[src/rtl/mpx_pkg.sv]
// Shared definitions for the stereo MPX encoder/decoder pair:
// demux FSM states, APB register word offsets and CTRL bit positions.
package mpx_pkg;

    typedef enum logic [1:0] {
        DISABLED = 2'd0,
        WAIT_R   = 2'd1,
        WAIT_L   = 2'd2
    } state_t;

    // Word offsets as decoded from paddr[3:2]
    localparam logic [1:0] REG_CTRL    = 2'd0;
    localparam logic [1:0] REG_PAIRS   = 2'd1;
    localparam logic [1:0] REG_DROPS   = 2'd2;
    localparam logic [1:0] REG_TIMEOUT = 2'd3;

    localparam int CTRL_ENABLE    = 0;
    localparam int CTRL_PILOT_SUB = 1;
    localparam int CTRL_SWAP      = 2;

endpackage

[src/rtl/mpx_demux_regs.sv]
// APB register file for the stereo demux: CTRL and TIMEOUT storage plus the
// pair and saturating drop counters, both cleared by any write to their offset.
module mpx_demux_regs
    import mpx_pkg::*;
#(
    parameter logic [15:0] TIMEOUT_DEFAULT = 16'd1024,
    parameter int          DROP_WIDTH      = 16
) (
    input  logic        clk,
    input  logic        reset,
    input  logic        psel,
    input  logic        penable,
    input  logic [31:0] paddr,
    input  logic        pwrite,
    input  logic [31:0] pwdata,
    output logic [31:0] prdata,
    input  logic        pair_inc,
    input  logic        drop_inc,
    output logic        ctrl_enable,
    output logic        ctrl_pilot_sub,
    output logic        ctrl_swap,
    output logic [15:0] timeout
);

    logic [2:0]            ctrl;
    logic [31:0]           pairs;
    logic [DROP_WIDTH-1:0] drops;
    logic                  wr_en;
    logic [1:0]            reg_sel;
    logic                  unused_bits;

    assign wr_en       = psel & penable & pwrite;
    assign reg_sel     = paddr[3:2];
    assign unused_bits = ^{paddr[31:4], paddr[1:0], pwdata[31:16]};

    assign ctrl_enable    = ctrl[CTRL_ENABLE];
    assign ctrl_pilot_sub = ctrl[CTRL_PILOT_SUB];
    assign ctrl_swap      = ctrl[CTRL_SWAP];

    // A clear landing in the same cycle as an increment takes priority
    always_ff @(posedge clk) begin
        if (reset) begin
            ctrl    <= '0;
            timeout <= TIMEOUT_DEFAULT;
            pairs   <= '0;
            drops   <= '0;
        end else begin
            if (wr_en && reg_sel == REG_CTRL)
                ctrl <= pwdata[2:0];
            if (wr_en && reg_sel == REG_TIMEOUT)
                timeout <= pwdata[15:0];

            if (wr_en && reg_sel == REG_PAIRS)
                pairs <= '0;
            else if (pair_inc)
                pairs <= pairs + 32'd1;

            if (wr_en && reg_sel == REG_DROPS)
                drops <= '0;
            else if (drop_inc && drops != {DROP_WIDTH{1'b1}})
                drops <= drops + DROP_WIDTH'(1);
        end
    end

    always_comb begin
        prdata = '0;
        if (psel) begin
            case (reg_sel)
                REG_CTRL:    prdata = {29'd0, ctrl};
                REG_PAIRS:   prdata = pairs;
                REG_DROPS:   prdata = 32'(drops);
                REG_TIMEOUT: prdata = {16'd0, timeout};
                default:     prdata = '0;
            endcase
        end
    end

endmodule

[src/rtl/stereo_demux.sv]
// Receive-side MPX demultiplexer: strips the pilot reference from each sample
// and pairs the alternating R/L stream into registered stereo outputs.
module stereo_demux
    import mpx_pkg::*;
#(
    parameter logic [15:0] TIMEOUT_DEFAULT = 16'd1024,
    parameter int          DROP_WIDTH      = 16
) (
    input  logic        clk,
    input  logic        reset,
    input  logic        penable,
    input  logic        psel,
    input  logic [31:0] paddr,
    input  logic        pwrite,
    input  logic [31:0] pwdata,
    output logic [31:0] prdata,
    input  logic [15:0] mpx_in,
    input  logic        mpx_valid,
    input  logic [15:0] pilot_ref,
    input  logic        sync,
    output logic [15:0] out_l,
    output logic [15:0] out_r,
    output logic        out_valid
);

    logic        ctrl_enable;
    logic        ctrl_pilot_sub;
    logic        ctrl_swap;
    logic [15:0] timeout;
    state_t      state;
    logic [15:0] hold_r;
    logic [15:0] gap;
    logic [15:0] sample;
    logic [16:0] gap_next;
    logic        timeout_hit;
    logic        take_r;
    logic        emit_pair;
    logic        drop_evt;

    mpx_demux_regs #(
        .TIMEOUT_DEFAULT (TIMEOUT_DEFAULT),
        .DROP_WIDTH      (DROP_WIDTH)
    ) u_regs (
        .clk            (clk),
        .reset          (reset),
        .psel           (psel),
        .penable        (penable),
        .paddr          (paddr),
        .pwrite         (pwrite),
        .pwdata         (pwdata),
        .prdata         (prdata),
        .pair_inc       (emit_pair),
        .drop_inc       (drop_evt),
        .ctrl_enable    (ctrl_enable),
        .ctrl_pilot_sub (ctrl_pilot_sub),
        .ctrl_swap      (ctrl_swap),
        .timeout        (timeout)
    );

    assign sample      = ctrl_pilot_sub ? (mpx_in - pilot_ref) : mpx_in;
    assign gap_next    = {1'b0, gap} + 17'd1;
    assign timeout_hit = (timeout != 16'd0) && (gap_next >= {1'b0, timeout});

    // sync realigns before the same-cycle sample is looked at, so that sample becomes R
    always_comb begin
        take_r    = 1'b0;
        emit_pair = 1'b0;
        drop_evt  = 1'b0;
        if (ctrl_enable) begin
            if (sync) begin
                drop_evt = (state == WAIT_L);
                take_r   = mpx_valid;
            end else begin
                case (state)
                    WAIT_R: take_r = mpx_valid;
                    WAIT_L: begin
                        if (mpx_valid)
                            emit_pair = 1'b1;
                        else if (timeout_hit)
                            drop_evt = 1'b1;
                    end
                    default: ;
                endcase
            end
        end
    end

    always_ff @(posedge clk) begin
        if (reset) begin
            state     <= DISABLED;
            hold_r    <= '0;
            gap       <= '0;
            out_l     <= '0;
            out_r     <= '0;
            out_valid <= 1'b0;
        end else begin
            out_valid <= emit_pair;
            if (emit_pair) begin
                out_l <= ctrl_swap ? hold_r : sample;
                out_r <= ctrl_swap ? sample : hold_r;
            end

            if (!ctrl_enable) begin
                state <= DISABLED;
            end else if (take_r) begin
                hold_r <= sample;
                gap    <= '0;
                state  <= WAIT_L;
            end else if (emit_pair || drop_evt || sync) begin
                state <= WAIT_R;
            end else if (state == DISABLED) begin
                state <= WAIT_R;
            end else if (state == WAIT_L && gap != 16'hFFFF) begin
                gap <= gap + 16'd1;
            end
        end
    end

endmodule

[config.mk]
export PLATFORM = asap7
export DESIGN_NAME = stereo_demux
export DESIGN_NICKNAME = d
export VERILOG_FILES = /design/src/rtl/mpx_pkg.sv /design/src/rtl/mpx_demux_regs.sv /design/src/rtl/stereo_demux.sv
export SDC_FILE = /design/constraint.sdc
export NUM_CORES = 1
export LEC_CHECK = 0
export ABC_AREA = 0
export BUFFER_PORTS_ARGS = -buffer_cell BUFx2_ASAP7_75t_R
export CAP_MARGIN = 20
export CORE_MARGIN = 0.75
export CORE_UTILIZATION = 50
export CORNER = BC
export CTS_CLUSTER_DIAMETER = 20
export DETAILED_ROUTE_END_ITERATION = 7
export GPL_TIMING_DRIVEN = 0
export PLACE_DENSITY_LB_ADDON = 0.08
export SLEW_MARGIN = 15
export SYNTH_ARGS = -nofsm -noshare
export SYNTH_HDL_FRONTEND = slang
export SYNTH_SLANG_ARGS = --single-unit
[constraint.sdc]
# times in ps, capacitances in fF
create_clock -name clk -period 800 [get_ports clk]
set_input_delay 160 -clock clk [delete_from_list [all_inputs] [get_ports clk]]
set_output_delay 160 -clock clk [all_outputs]
set_load 0.5 [all_outputs]
; ---- After elaboration in Yosys (flattened, before gate mapping)
; Index checks and enable logic that the tools add are counted.
[classes]
n_reduce_logical = 21
addsub = 5
n_lt_le_gt_ge = 1
mux = 24
bitwise_logic = 3
n_eq_ne = 9
[op_table]
columns = op, count
row1 = 32-bit case mux with 4 select lines, 1
row2 = 16-bit 2-to-1 mux, 7
row3 = 16-bit by 1-bit adder with 16-bit output (second input constant), 2
row4 = 32-bit by 1-bit adder with 32-bit output (second input constant), 1
row5 = 32-bit 2-to-1 mux, 1
row6 = 16-bit != test (second input constant), 2
row7 = 16-bit by 1-bit adder with 17-bit output (second input constant), 1
row8 = 17-bit by 16-bit greater-or-equal comparator with 1-bit output, 1
row9 = 16-bit nonzero test, 1
row10 = 16-bit subtractor, 1
row11 = 1-bit 2-to-1 mux, 12
row12 = 1-bit logical AND, 7
row13 = 2-bit equality test (second input constant), 3
row14 = 2-bit 2-to-1 mux, 3
row15 = 2-bit OR reduction, 3
row16 = 2-bit by 1-bit equality test with 1-bit output (second input constant), 2
row17 = 2-bit logical NOT, 2
row18 = 2-bit != test (second input constant), 2
row19 = 4-bit AND reduction, 1
row20 = 2-bit nonzero test, 2
row21 = 3-bit nonzero test, 1
row22 = 3-bit OR reduction, 1
row23 = 1-bit bitwise AND, 2
row24 = 1-bit logical OR, 2
row25 = other kinds (2), 2
[word_totals]
wordCells = 74
register_bits = 134

; ---- Longest topological paths before layout
; Gate-level depths: netlist of run 1.
[depth]
depth_word = 12
depth_mapped = 18
ltp_nobuf = 18

; ---- Hierarchy
; Synthesis of run 1 repeated with hierarchy kept, for this count alone.
[hier_totals]
hier_cells = 1122
hier_area_um2 = 136.090
[by_module_without_submodules]
columns = module, seq_area_each_um2, cells_each, n_inst, area_each_um2
row1 = stereo_demux, 19.537, 671, 1, 80.554
row2 = mpx_demux_regs, 19.537, 451, 1, 55.535

; ---- Least setup slack after synthesis of run 1
; OpenSTA, ideal clock, no wires.
[synth_path]
path_kind = input-to-reg
startpoint = in mpx_in[0]
endpoint = reg hold_r[15]
setup_time_ps = 9.2
n_path_buf = 0
arrival_time_ps = 483.5
path_stages = 18
setup_slack_ps = 307.3
path_cell_list = INVx1 -> AND2x2 -> FAx1 -> INVx1 -> MAJx2 -> INVx1 -> MAJx2 -> FAx1 -> INVx1 -> MAJx2 -> AO221x1 -> OA211x2 -> AOI221x1 -> AO221x1 -> AND3x1 -> OR3x1 -> XNOR2x2 -> AO32x1
[synth_via]
elab_chain_len = 2
[synth_rtl]
columns = element, line
row1 = start: declaration, stereo_demux.sv:17  ; input logic [15:0] mpx_in,
row2 = 16-bit subtractor, stereo_demux.sv:60  ; assign sample = ctrl_pilot_sub ? (mpx_in - pilot_ref) : mpx_in;
row3 = 16-bit 2-to-1 mux, stereo_demux.sv:60
row4 = end signal: assignment, stereo_demux.sv:106  ; hold_r <= sample;
row5 = end: declaration, stereo_demux.sv:31  ; logic [15:0] hold_r;
; No other way between the ends.
; A chain may end at the register's enable or synchronous reset.

; ---- Worst setup path in the final report of run 1
[layout_path]
startpoint = in paddr[3]
endpoint = out prdata[30]
[layout_via]
elab_chain_len = 3
elab_cells_between_ends = 6
[layout_rtl]
columns = element, line
row1 = start: declaration, stereo_demux.sv:13  ; input logic [31:0] paddr,
row2 = "2-bit equality test, or another cell as far along", mpx_demux_regs.sv:68  ; case (reg_sel)
row3 = 32-bit case mux with 4 select lines *, mpx_demux_regs.sv:68
row4 = 32-bit 2-to-1 mux *, mpx_demux_regs.sv:67  ; if (psel) begin
row5 = end: declaration, stereo_demux.sv:16  ; output logic [31:0] prdata,
; Every way passes the cells marked *; elsewhere a longest branch is shown, timed or not.

==> results of run 1 <==
[cells in the mapped netlist]
| cell | n | area share (%) |
|---|---|---|
| AO22x1 | 2 | 0.21 |
| AND4x1 | 5 | 0.40 |
| AOI22x1 | 2 | 0.23 |
| OAI22x1 | 4 | 0.46 |
| OA31x2 | 5 | 0.86 |
| AND2x2 | 49 | 3.4 |
| AO31x2 | 8 | 1.5 |
| NAND2x1 | 121 | 8.3 |
| AND3x1 | 82 | 5.6 |
| INVx1 | 143 | 4.9 |
| DFFHQNx1 | 134 | 31 |
| MAJx2 | 11 | 1.1 |
| OAI21x1 | 12 | 1.1 |
| AO211x2 | 7 | 1.3 |
| OR2x2 | 26 | 1.8 |
| FAx1 | 3 | 0.48 |
| NOR2x1 | 41 | 2.8 |
| AND3x2 | 1 | 0.080 |
| AO221x1 | 7 | 0.80 |
| OR4x1 | 23 | 1.8 |
| OR5x1 | 15 | 1.4 |
| AOI21x1 | 15 | 1.4 |
| NOR3x1 | 2 | 0.25 |
| AO21x1 | 60 | 4.1 |
| OR3x1 | 42 | 2.9 |
| AOI221x1 | 3 | 0.48 |
| AOI211x1 | 15 | 2.1 |
| XNOR2x2 | 30 | 3.8 |
| OA211x2 | 77 | 7.0 |
| OA21x2 | 35 | 2.8 |
| XOR2x2 | 9 | 1.1 |
| OA33x2 | 1 | 0.11 |
| BUFx2 | 57 | 3.3 |
| AO32x1 | 14 | 1.3 |
| AND5x1 | 2 | 0.18 |
| NAND3x1 | 2 | 0.25 |
[area by class of cell]
class | instances | area share (%)
Inverter | 143 | 4.27
Clock inverter | 13 | 1.93
Timing Repair Buffer | 117 | 5.82
Sequential cell | 134 | 26.7
Buffer | 57 | 2.84
Tap cell | 116 | 2.31
Clock buffer | 19 | 2.76
Multi-Input combinational cell | 731 | 53.4
[flip-flops by register name, summed over array words and instances, names as in the netlist]
register        count
gap                16
hold_r             16
out_l              16
out_r              16
out_valid           1
state               2
u_regs.ctrl         3
u_regs.drops       16
u_regs.pairs       32
u_regs.timeout     16
[worst register-to-register path, stage by stage, from the launching register on]
cell and delay [ps]:
DFFHQNx1 53, OR5x1 43, BUFx2 29, NOR3x1 32, XNOR2x2 30, OA211x2 22
AO211x2 17, OR5x1 39, AOI211x1 17, OR4x1 34, BUFx2 35, OA211x2 27
OA21x2 15
[placed cells by master, fill, tap and decap left out, drive strengths merged, types with 3 or more instances in the layout]
master,n
OAI21,12
OA211,77
FA,3
AOI221,3
XNOR2,30
AO221,7
AOI21,15
NOR2,41
OR4,23
XOR2,9
OAI22,4
AND2,49
OR2,26
AO32,14
OA21,35
AO211,7
CKINVDC,6
DFFHQN,134
OR3,42
AOI211,15
AND4,5
AND3,83
BUF,193
MAJ,11
AO31,8
AO21,60
OA31,5
INV,150
OR5,15
NAND2,121
[metrics by stage]
stage / instances / instance area (um2) / power (mW) / hold WS, ps
6_report: 1330 / 146 / 0.616 / 36.7
5_1_grt: 1330 / 146 / 0.630 / 37.7
4_1_cts: 1330 / 146 / 0.618 / 36.6
3_5_place_dp: 1298 / 140 / 0.335 / 36.3
3_3_place_gp: 1298 / 140 / 0.335 / 36.0
2_1_floorplan: 1065 / 128 / 0.318 / 35.1
[where the power goes]
group          internal, mW  switching, mW  leakage, nW
clock network         0.159          0.131         5.18
registers             0.254        0.00138         22.1
logic                0.0329         0.0380         69.2
[metal layers]
metal | part of all wire [%] | track usage, % | vias to the layer above
M7 | 0 | 0 | -
M6 | 0 | 0 | 0
M5 | 2.0 | 1.85 | 0
M4 | 7.5 | 2.74 | 83
M3 | 51 | 24.0 | 499
M2 | 40 | 26.9 | 5359
M1 | - | - | 3957
[how the worst max path moves through the flow]
stage | endpoint | slack (ps)
after CTS | prdata[28] | 298
after global placement | u_regs.pairs[30] | 272
after detailed placement | u_regs.pairs[30] | 271
final | prdata[30] | 296
after global routing | prdata[25] | 291
after floorplan | hold_r[15] | 307
[logic make-up after synthesis]
| family | after synthesis | share of synthesized area (%) |
|---|---|---|
| compound gates | 267 | 25.6 |
| xor+xnor | 39 | 4.90 |
| fa+ha+maj | 14 | 1.61 |
| buf+inv | 200 | 8.15 |
| flops | 134 | 30.6 |
| simple gates | 411 | 29.1 |
==> metrics.md, run 1 <==
| Metric | Value |
|---|---|
| Reg2Reg Launch Point | `gap[0]` |
| Worst path slowest cell | `BUFx2` |
| Final Core Density | `58.7%` |
| Yosys reg bits | `134` |
| Ports | `168` |
| Placed wire-length estimate | `2230 um` |
| Worst R2R Path Depth | `12` |
| Routability congestion estimate | `0.570` |
| Critical Path Source | `paddr[3]` |
| M4 wire len | `217 um` |
| Reg2reg end | `gap[2]` |
| Skew-Pair Late Insertion Delay | `64 ps` |
| Max-cap violations | `0` |
| Post-CTS setup buffers | `0` |
| M2 wire length | `1140 um` |
| Clk sink count | `134` |
| Crit end category | `output port` |
| All-Layer GR Usage | `11.5%` |
| Fillcell total | `1444` |
| CTS clk-pin slew, worst paths | `12 ps` |
| Post-synthesis sequential area ratio | `30.6%` |
| RSZ-0062 raised after global routing | `false` |
| Reg2Reg Setup Slack | `397 ps` |
| Period Utilization, post-route | `63.0%` |
| H-Tree Depth | `4` |
| CP arrival | `344 ps` |
| Slew headroom | `78.8%` |
| Vias | `9898` |
| Final hold violations | `0` |
| Max Clk Rate | `1.98 GHz` |
| Antenna cells | `0` |
| Die Ht | `17.5 um` |
| Setup ws final | `296 ps` |
| Ys Warns | `1` |
| Crit path launch type | `input port` |
| GRT overflow | `0` |
| Peak VDD IR | `2230 uV` |
| CTS Hold Bufs | `0` |
| Hold Path Class | `reg -> reg` |
| Pin count of the biggest net entering global routing | `17` |
| Max Slew Vio Count | `0` |
| Fin Clk Skew | `5.86 ps` |
| Worst slew pin tran | `67.7 ps` |
| Via density | `7.44` |
| Critical path's largest stage delay | `38 ps` |
| Die ar. | `306 um2` |
| Post-synthesis cell area | `128 um2` |
| Cell depth of the worst setup path | `7` |
| Pre-CTS setup slack | `271 ps` |
| DRT antenna net count | `0` |
| Cells after Synth | `1065` |
| Syn_nets | `1171` |
| Clk buf depth | `2` |
| 1st-pass router iterations | `4` |
| # port buffers | `117` |
| Hold Crit Start | `hold_r[13]` |
| Pwr dens | `4210 mW/mm2` |
| Fraction of layout cells with a size suffix above 1 | `38.3%` |
| CP Class | `in -> out` |
| WL/cell | `2.18 um` |
| Final WL | `2890 um` |
| Starting Density | `51.2%` |
| Worst Hold End | `hold_r[13]` |
| CP bufs+invs | `4` |
| Layout Area Growth over Synthesis | `14.7%` |
| Avg Cell Area, Syn | `0.120 um2` |
| Placeable Area | `249 um2` |
| Post-CTS Resized | `0` |
| Hold depth | `1` |
| Register area | `39.1 um2` |
| Critical path required time | `640 ps` |
| TritonCTS buffer count | `17` |
| Status | `complete, no violations` |
| Worst path cell trace | `BUFx2 -> INVx1 -> AND2x2 -> NAND2x1 -> BUFx2 -> NOR2x1 -> BUFx2` |
| Crit-path most repeated cell | `BUFx2` |
| Clock root buffer | `BUFx4` |
| Multi-input logic area | `78.2 um2` |
| Vias in the first global route | `9120` |
| CP delay by family, top | `buffers and inverters` |
| LEAKAGE | `96.5 nW` |
| Post-synth cell types | `36` |
| CTS tree | `built` |
| Worst-path fanout max | `10` |
| 1st-iter DRT viols | `225` |
| Die width | `17.5 um` |
| M3 wire len | `1470 um` |
| Setup TNS | `0 ps` |
| DRC viols | `0` |
| Fin crit period | `504 ps` |
| # rows | `58` |
| First-pass GRT wire length | `4510 um` |
| Final Setup Violations | `0` |
| Nets | `1307` |
Power figures use the tool's default switching activity.
==> run 2: changes to the inputs <==
- ABC_AREA: 0 -> 1
- clock period: 800 -> 470 ps (I/O delays scaled with it)
==> run 2 against run 1 <==
Compared with the run above:
- sequential cell count is the same
- largest power group unchanged
- largest cell class unchanged
- wire length shrank 1.5%
- critical path depth grew 9
==> metrics.md, run 2 <==
| Metric | Value |
|---|---|
| Status | `complete, no violations` |
| Top cells by area, synth | `DFFHQNx1 30%, AOI21x1 8.3%, AO21x1 7.7%` |
| WL/cell | `2.00 um (-8.0%)` |
| Routability congestion estimate | `0.561 (-1.5%)` |
| 1st-iter DRT viols | `115 (-49%)` |
| Critical path required time | `524 ps (-116 ps)` |
| Final WL | `2850 um (-1.5%)` |
| Max-cap violations | `0 (unchanged)` |
| CP arrival | `429 ps (+85 ps)` |
| Crit end category | `register` |
| Fillcell total | `1503 (+4.1%)` |
| TritonCTS buffer count | `17 (unchanged)` |
| Worst slew pin tran | `92.2 ps (+24.5 ps)` |
| Avg Cell Area, Syn | `0.113 um2 (-5.9%)` |
| DRC viols | `0 (unchanged)` |
| Clk sink count | `134 (unchanged)` |
| Setup TNS | `0 ps (unchanged)` |
| Clk pwr share | `50.1% (+3.1 points)` |
| Slew headroom | `71.2% (-7.6 points)` |
| Most numerous cell in the Yosys netlist | `INVx1` |
| Post-CTS Resized | `0 (unchanged)` |
| # port buffers | `121 (+3.4%)` |
| Total power | `1.09 mW (+78%)` |
| WHS | `42.8 ps (+6.11 ps)` |
| Yosys top cell by area | `DFFHQNx1` |
| Asr flop ratio synth | `0% (unchanged)` |
| Period Utilization, post-route | `79.9%` |
| Die width | `17.6 um (+0.85%)` |
| Reg power frac | `39.7% (-1.7 points)` |
| LEAKAGE | `98.4 nW (+2.0%)` |
| Skew-Pair Late Insertion Delay | `64 ps (about the same)` |
| CP Class | `reg -> reg` |
| Post-synth cell types | `34 (-5.6%)` |
| Peak VDD IR | `2940 uV (+32%)` |
| 1st-pass router iterations | `3 (-1)` |
| First-pass GRT wire length | `4460 um (-1.2%)` |
| Yosys reg bits | `134 (unchanged)` |
| Starting Density | `50.7% (-0.44 points)` |
| Reg2Reg Setup Slack | `94 ps (-302 ps)` |
| Commonest non-fill, non-tap cell in the layout | `INVx1` |
| Antenna cells | `0 (unchanged)` |
| Ys Warns | `1 (unchanged)` |
| Pin count of the biggest net entering global routing | `17 (unchanged)` |
| Fraction of layout cells with a size suffix above 1 | `29.0% (-9.3 points)` |
| Clock root buffer | `BUFx4` |
| RSZ-0062 raised after global routing | `false` |
| GRT overflow | `0 (unchanged)` |
| Final hold violations | `0 (unchanged)` |
| Max Slew Vio Count | `0 (unchanged)` |
| Worst-path fanout max | `10 (unchanged)` |
| Layout Area Growth over Synthesis | `14.8% (about the same)` |
| Vias | `9935 (+0.37%)` |
| Synth cell count leaders | `210 x INVx1, 134 x DFFHQNx1, 114 x AO21x1` |
| CTS tree | `built` |
| Commonest cells after routing, fill and taps aside | `210 x INVx1, 167 x BUFx2, 134 x DFFHQNx1, 114 x AO21x1, 108 x NAND2x1` |
| Max Clk Rate | `2.66 GHz` |
| Post-CTS setup buffers | `0 (unchanged)` |
| Placed wire-length estimate | `2290 um (+2.6%)` |
| P_sw | `278 uW (+63%)` |
| All-Layer GR Usage | `11.4% (-0.068 points)` |
| Nets | `1399 (+7.0%)` |
| Hold Path Class | `reg -> reg` |
| Internal power | `816 uW (+83%)` |
| Pwr dens | `7330 mW/mm2 (+74%)` |
| Via density | `6.98 (-6.3%)` |
| Crit path launch type | `register` |
| CTS clk-pin slew, worst paths | `14 ps (+2 ps)` |
| CTS Hold Bufs | `0 (unchanged)` |
| Yosys top cell area share | `30.0% (-0.56 points)` |
| Register with the most flip-flops | `u_regs.pairs` |
| Clk buf depth | `2 (unchanged)` |
| Ports | `168 (unchanged)` |
| Die Ht | `17.6 um (+0.85%)` |
| Cells after Synth | `1153 (+8.3%)` |
| Placeable Area | `256 um2 (+2.8%)` |
| # rows | `59 (+1.7%)` |
| Main synth FF type | `DFFHQNx1` |
| Switching share of total power | `25.4% (-2.3 points)` |
| DRT antenna net count | `0 (unchanged)` |
| Final Setup Violations | `0 (unchanged)` |
| Comb power frac | `10.2% (-1.3 points)` |
| Post-synthesis sequential area ratio | `30.0% (-0.56 points)` |
| Die ar. | `311 um2 (+1.7%)` |
| Fin crit period | `376 ps` |
| Syn_nets | `1259 (+7.5%)` |
| Fin Clk Skew | `4.76 ps (-1.10 ps)` |
| Vias in the first global route | `9176 (+0.61%)` |
| Max reg flops | `32 (unchanged)` |
| Post-synthesis cell area | `130 um2 (+1.9%)` |
| H-Tree Depth | `4 (unchanged)` |
-- run 2: changes by cell type in the layout (fill, tap and decap cells not counted), moves of 42 or more --
cell / change
NOR2x1: +50
OR3x1: -42
INVx1: +67
AOI21x1: +77
AO21x1: +54
OA211x2: -64
-- run 2: through the flow --
stage | instances | utilization, % | instance area, um2 | setup slack (ps)
after CTS | 1424 | 58.2 | 149 | 98.1
after detailed placement | 1392 | 55.5 | 142 | 62.6
after global routing | 1424 | 58.2 | 149 | 82.5
final | 1424 | 58.2 | 149 | 94.5
after global placement | 1392 | 55.5 | 142 | 64.2
after floorplan | 1153 | - | 130 | 93.6
-- run 2: worst paths after layout --
check,startpoint,endpoint,depth (start not counted)
worst max-delay path,gap[0],u_regs.drops[0],16
worst min-delay path,u_regs.pairs[7],u_regs.pairs[7],1
worst max register to register,gap[0],u_regs.drops[0],16
worst min register to register,u_regs.pairs[7],u_regs.pairs[7],1
-- run 2: cells by family after synthesis --
logic type               Yosys count  synth area share [%]
flip-flops                       134                  30.0
AND/OR/NAND/NOR                  356                  25.3
AO/OA/AOI/OAI                    366                  30.0
buffers and inverters            260                  10.0
adder cells (fa/ha/maj)            5                 0.673
XOR/XNOR                          32                  3.96
-- run 2: final cells by class --
cell class	instances	area, um2	area share, %
inverter	212	9.32	6.24
sequential	134	39.1	26.2
clock buffer	22	5.19	3.48
tap	118	3.44	2.31
clock inverter	10	1.74	1.16
timing repair buffer	121	8.82	5.91
multi-input combinational	759	78.0	52.3
buffer	48	3.69	2.47
-- run 2: critical path: stages (launching register included) --
cell and delay, ps:
DFFHQNx1 53, NOR2x2 25, NAND2x2 26, NOR2x2 24, NAND2x2 19, OAI21x1 10, NAND2x1 20, XOR2x2 27
NAND3x1 15, NOR3x1 13, OAI21x1 16, AOI21x1 23, INVx3 16, NOR2x2 19, BUFx6f 23, AOI21x1 10
OA21x2 17
-- run 2: power groups by stage --
stage / Combinational, mW / Clock (mW) / Sequential (mW)
final: 0.111 / 0.548 / 0.434
after global placement: 0.111 / 0 / 0.448
after CTS: 0.112 / 0.552 / 0.435
after detailed placement: 0.112 / 0 / 0.448
after global routing: 0.117 / 0.566 / 0.434
after floorplan: 0.0869 / 0 / 0.448
-- run 2: per-layer routing --
layer | part of all wire [%] | wire (um) | track usage (%) | vias to the layer above
M1 | - | - | - | 4044
M2 | 40 | 1150 | 26.9 | 5328
M3 | 50 | 1420 | 23.6 | 478
M4 | 7.1 | 202 | 2.09 | 85
M5 | 2.7 | 77 | 2.80 | 0
M6 | 0 | 0 | 0 | 0
M7 | 0 | 0 | 0 | -
==> run 3: changes to the inputs <==
- clock period: 470 -> 310 ps (I/O delays scaled with it)
==> run 3 against run 2 <==
Compared with the run above:
- the run now ends with setup timing unresolved
- die area unchanged
- cell count up 3.5%
- final area up 4.6%
- combinational power up 59%
- clock power up 43%
- register-to-register slack worse by 110 ps
- worst hold slack worse by 27 ps
- via count up 2.2%
==> metrics.md, run 3 (synthesized netlist as in run 2, its figures left out) <==
| Metric | Value |
|---|---|
| Status | `finished with violations` |
| Failing checks | `setup timing` |
| Reg2Reg Launch Point | `gap[10]` |
| Reg2Reg Setup Slack | `-14 ps (-108 ps)` |
| Cell area after layout | `156 um2 (+4.6%)` |
| Crit-path most repeated cell | `NOR2x1` |
| Via density | `6.89 (-1.3%)` |
| Die ar. | `311 um2 (unchanged)` |
| Ports | `168 (unchanged)` |
| Final WL | `2930 um (+2.8%)` |
| Antenna cells | `0 (unchanged)` |
| RSZ-0062 raised after global routing | `true` |
| 1st-pass router iterations | `4 (+1)` |
| WL/cell | `1.99 um (-0.71%)` |
| # port buffers | `121 (unchanged)` |
| Commonest non-fill, non-tap cell in the layout | `INVx1` |
| GR peak layer | `M2` |
| Placed wire-length estimate | `2290 um (about the same)` |
| LEAKAGE | `108 nW (+9.3%)` |
| Clk buf depth | `2 (unchanged)` |
| Critical path's largest stage delay | `42 ps (-11 ps)` |
| Comb power frac | `10.9% (+0.7 points)` |
| Max Slew Vio Count | `0 (unchanged)` |
| Register with the most flip-flops | `u_regs.pairs` |
| Final hold violations | `0 (unchanged)` |
| P_sw | `423 uW (+52%)` |
| Hold depth | `2 (+1)` |
| Worst path cell trace | `NOR2x1 -> NAND2x2 -> NOR2x1 -> NAND2x2 -> INVx2 -> NOR2x2 -> XOR2x1 -> NOR2x1 -> NAND2x1 -> NOR3x1 -> OAI21x1 -> AOI21x1 -> INVx3 -> NOR2x2 -> BUFx6f -> AOI21x1 -> OA21x2` |
| Max-cap violations | `0 (unchanged)` |
| Reg power frac | `40.6% (+0.9 points)` |
| Internal power | `1.20 mW (+47%)` |
| Routability congestion estimate | `0.554 (-1.3%)` |
| CTS tree | `built` |
| CTS Hold Bufs | `0 (unchanged)` |
| GR Util M4 | `2.36% (+0.27 points)` |
| GR Layer Usage M2 | `26.8% (-0.075 points)` |
| Skew-Pair Late Insertion Delay | `64 ps (about the same)` |
| Pre-CTS setup slack | `-66.6 ps (-129 ps)` |
| DRT antenna net count | `0 (unchanged)` |
| Clock root buffer | `BUFx4` |
| Pwr dens | `10400 mW/mm2 (+42%)` |
| CTS clk-pin slew, worst paths | `12 ps (-2 ps)` |
| Placed instance area | `143 um2 (+0.65%)` |
| Die Ht | `17.6 um (unchanged)` |
| Pin count of the biggest net entering global routing | `17 (unchanged)` |
| Commonest cells after routing, fill and taps aside | `201 x INVx1, 163 x BUFx2, 131 x DFFHQNx1, 113 x AO21x1, 92 x AOI21x1` |
| Period Utilization, post-route | `104% (+24 points)` |
| H-Tree Depth | `4 (unchanged)` |
| # rows | `59 (unchanged)` |
| Placed instance count | `1392 (unchanged)` |
| Layout Area Growth over Synthesis | `20.0%` |
| Clk sink count | `134 (unchanged)` |
| Placeable Area | `256 um2 (unchanged)` |
| Worst Hold End | `u_regs.timeout[3]` |
| Starting Density | `50.7% (unchanged)` |
| CP Class | `reg -> reg` |
| Crit end category | `register` |
| Fraction of layout cells with a size suffix above 1 | `34.9% (+5.9 points)` |
| Grt M3 use | `24.4% (+0.79 points)` |
| Hold Path Class | `in -> reg` |
| Worst-path fanout max | `6 (-4)` |
| DRC viols | `0 (unchanged)` |
| Switching share of total power | `26.1% (+0.71 points)` |
| Clk pwr share | `48.5% (-1.6 points)` |
| Reg2reg end | `u_regs.drops[0]` |
| CP arrival | `377 ps (-52 ps)` |
| 1st-iter DRT viols | `177 (+54%)` |
| Worst slew pin tran | `92.6 ps (+0.374 ps)` |
| Fin Clk Skew | `4.41 ps (-0.351 ps)` |
| Worst path slowest cell | `DFFHQNx1` |
| Worst R2R Path Depth | `17 (+1)` |
| Max reg flops | `32 (unchanged)` |
| Setup ws final | `-13.6 ps (-108 ps)` |
| All-Layer GR Usage | `11.5% (+0.10 points)` |
| Max Clk Rate | `3.09 GHz (+16%)` |
| Final Setup Violations | `28 (+28)` |
| Critical path required time | `364 ps (-160 ps)` |
| Nets | `1449 (+3.6%)` |
| Fin crit period | `324 ps (-51.9 ps)` |
| Die width | `17.6 um (unchanged)` |
| Vias in the first global route | `9300 (+1.4%)` |
| GRT overflow | `0 (unchanged)` |
| Hold Crit Start | `pwdata[3]` |
| Crit path launch type | `register` |
| Peak VDD IR | `4750 uV (+62%)` |
| TritonCTS buffer count | `17 (unchanged)` |
| Slew headroom | `71.1% (-0.12 points)` |
| Final Instance Count excl. Fillers | `1474 (+3.5%)` |
| Vias | `10200 (+2.2%)` |
| First-pass GRT wire length | `4510 um (+1.1%)` |
-- run 3: worst max-delay path by stage --
stage	startpoint	end	slack [ps]	cells after the start
2_1_floorplan	mpx_in[0]	out_l[15]	-28	19
3_3_place_gp	mpx_in[0]	out_l[13]	-65	21
6_report	gap[10]	u_regs.drops[0]	-14	17
3_5_place_dp	mpx_in[0]	out_l[13]	-67	21
4_1_cts	gap[2]	u_regs.drops[0]	-12	18
5_1_grt	gap[2]	gap[10]	-26	18
-- run 3: final cells by class --
class | count | area [um2]
flip-flops and latches | 134 | 39.1
well taps | 118 | 3.44
clock inverters | 11 | 2.01
inverters | 212 | 9.55
repair buffers | 171 | 13.7
fillers | 1520 | 100
clock buffers | 21 | 4.71
multi-input cells | 759 | 79.7
plain buffers | 48 | 3.92
-- run 3: timing repair --
action	CTS	global route
endpoints found under the setup margin	37	40
setup buffers	32	15
cloned	1	2
gates resized for setup	19	25
pin swaps	23	27
-- run 3: power groups by stage --
stage | clock network (mW) | logic, mW | registers, mW
after floorplan | 0 | 0.133 | 0.679
after global placement | 0 | 0.170 | 0.680
after detailed placement | 0 | 0.171 | 0.680
after CTS | 0.789 | 0.173 | 0.659
after global routing | 0.810 | 0.185 | 0.658
final | 0.786 | 0.176 | 0.659
-- run 3: through the flow --
stage                     utilization [%]  hold WS (ps)  TNS [ps]  power (mW)
final                                60.9          15.5      -279        1.62
after global routing                 60.9          11.9      -689        1.65
after CTS                            60.0          13.3      -262        1.62
after detailed placement             55.9          42.4     -2106       0.851
after global placement               55.9          42.2     -2030       0.850
after floorplan                         -          40.9      -551       0.812
-- run 3: metal layers --
| metal | vias up | routed length (um) |
|---|---|---|
| M1 | 4142 | - |
| M2 | 5463 | 1160 |
| M5 | 0 | 54 |
| M6 | 0 | 0 |
| M3 | 470 | 1500 |
| M4 | 77 | 216 |
| M7 | - | 0 |
-- run 3: critical path: cells and delay by family (launching register included) --
kind                   cells  cell delay, ps
buffers and inverters      3              43
flip-flops                 1              42
XOR/XNOR                   1              18
AO/OA/AOI/OAI              4              65
AND/OR/NAND/NOR            9             140
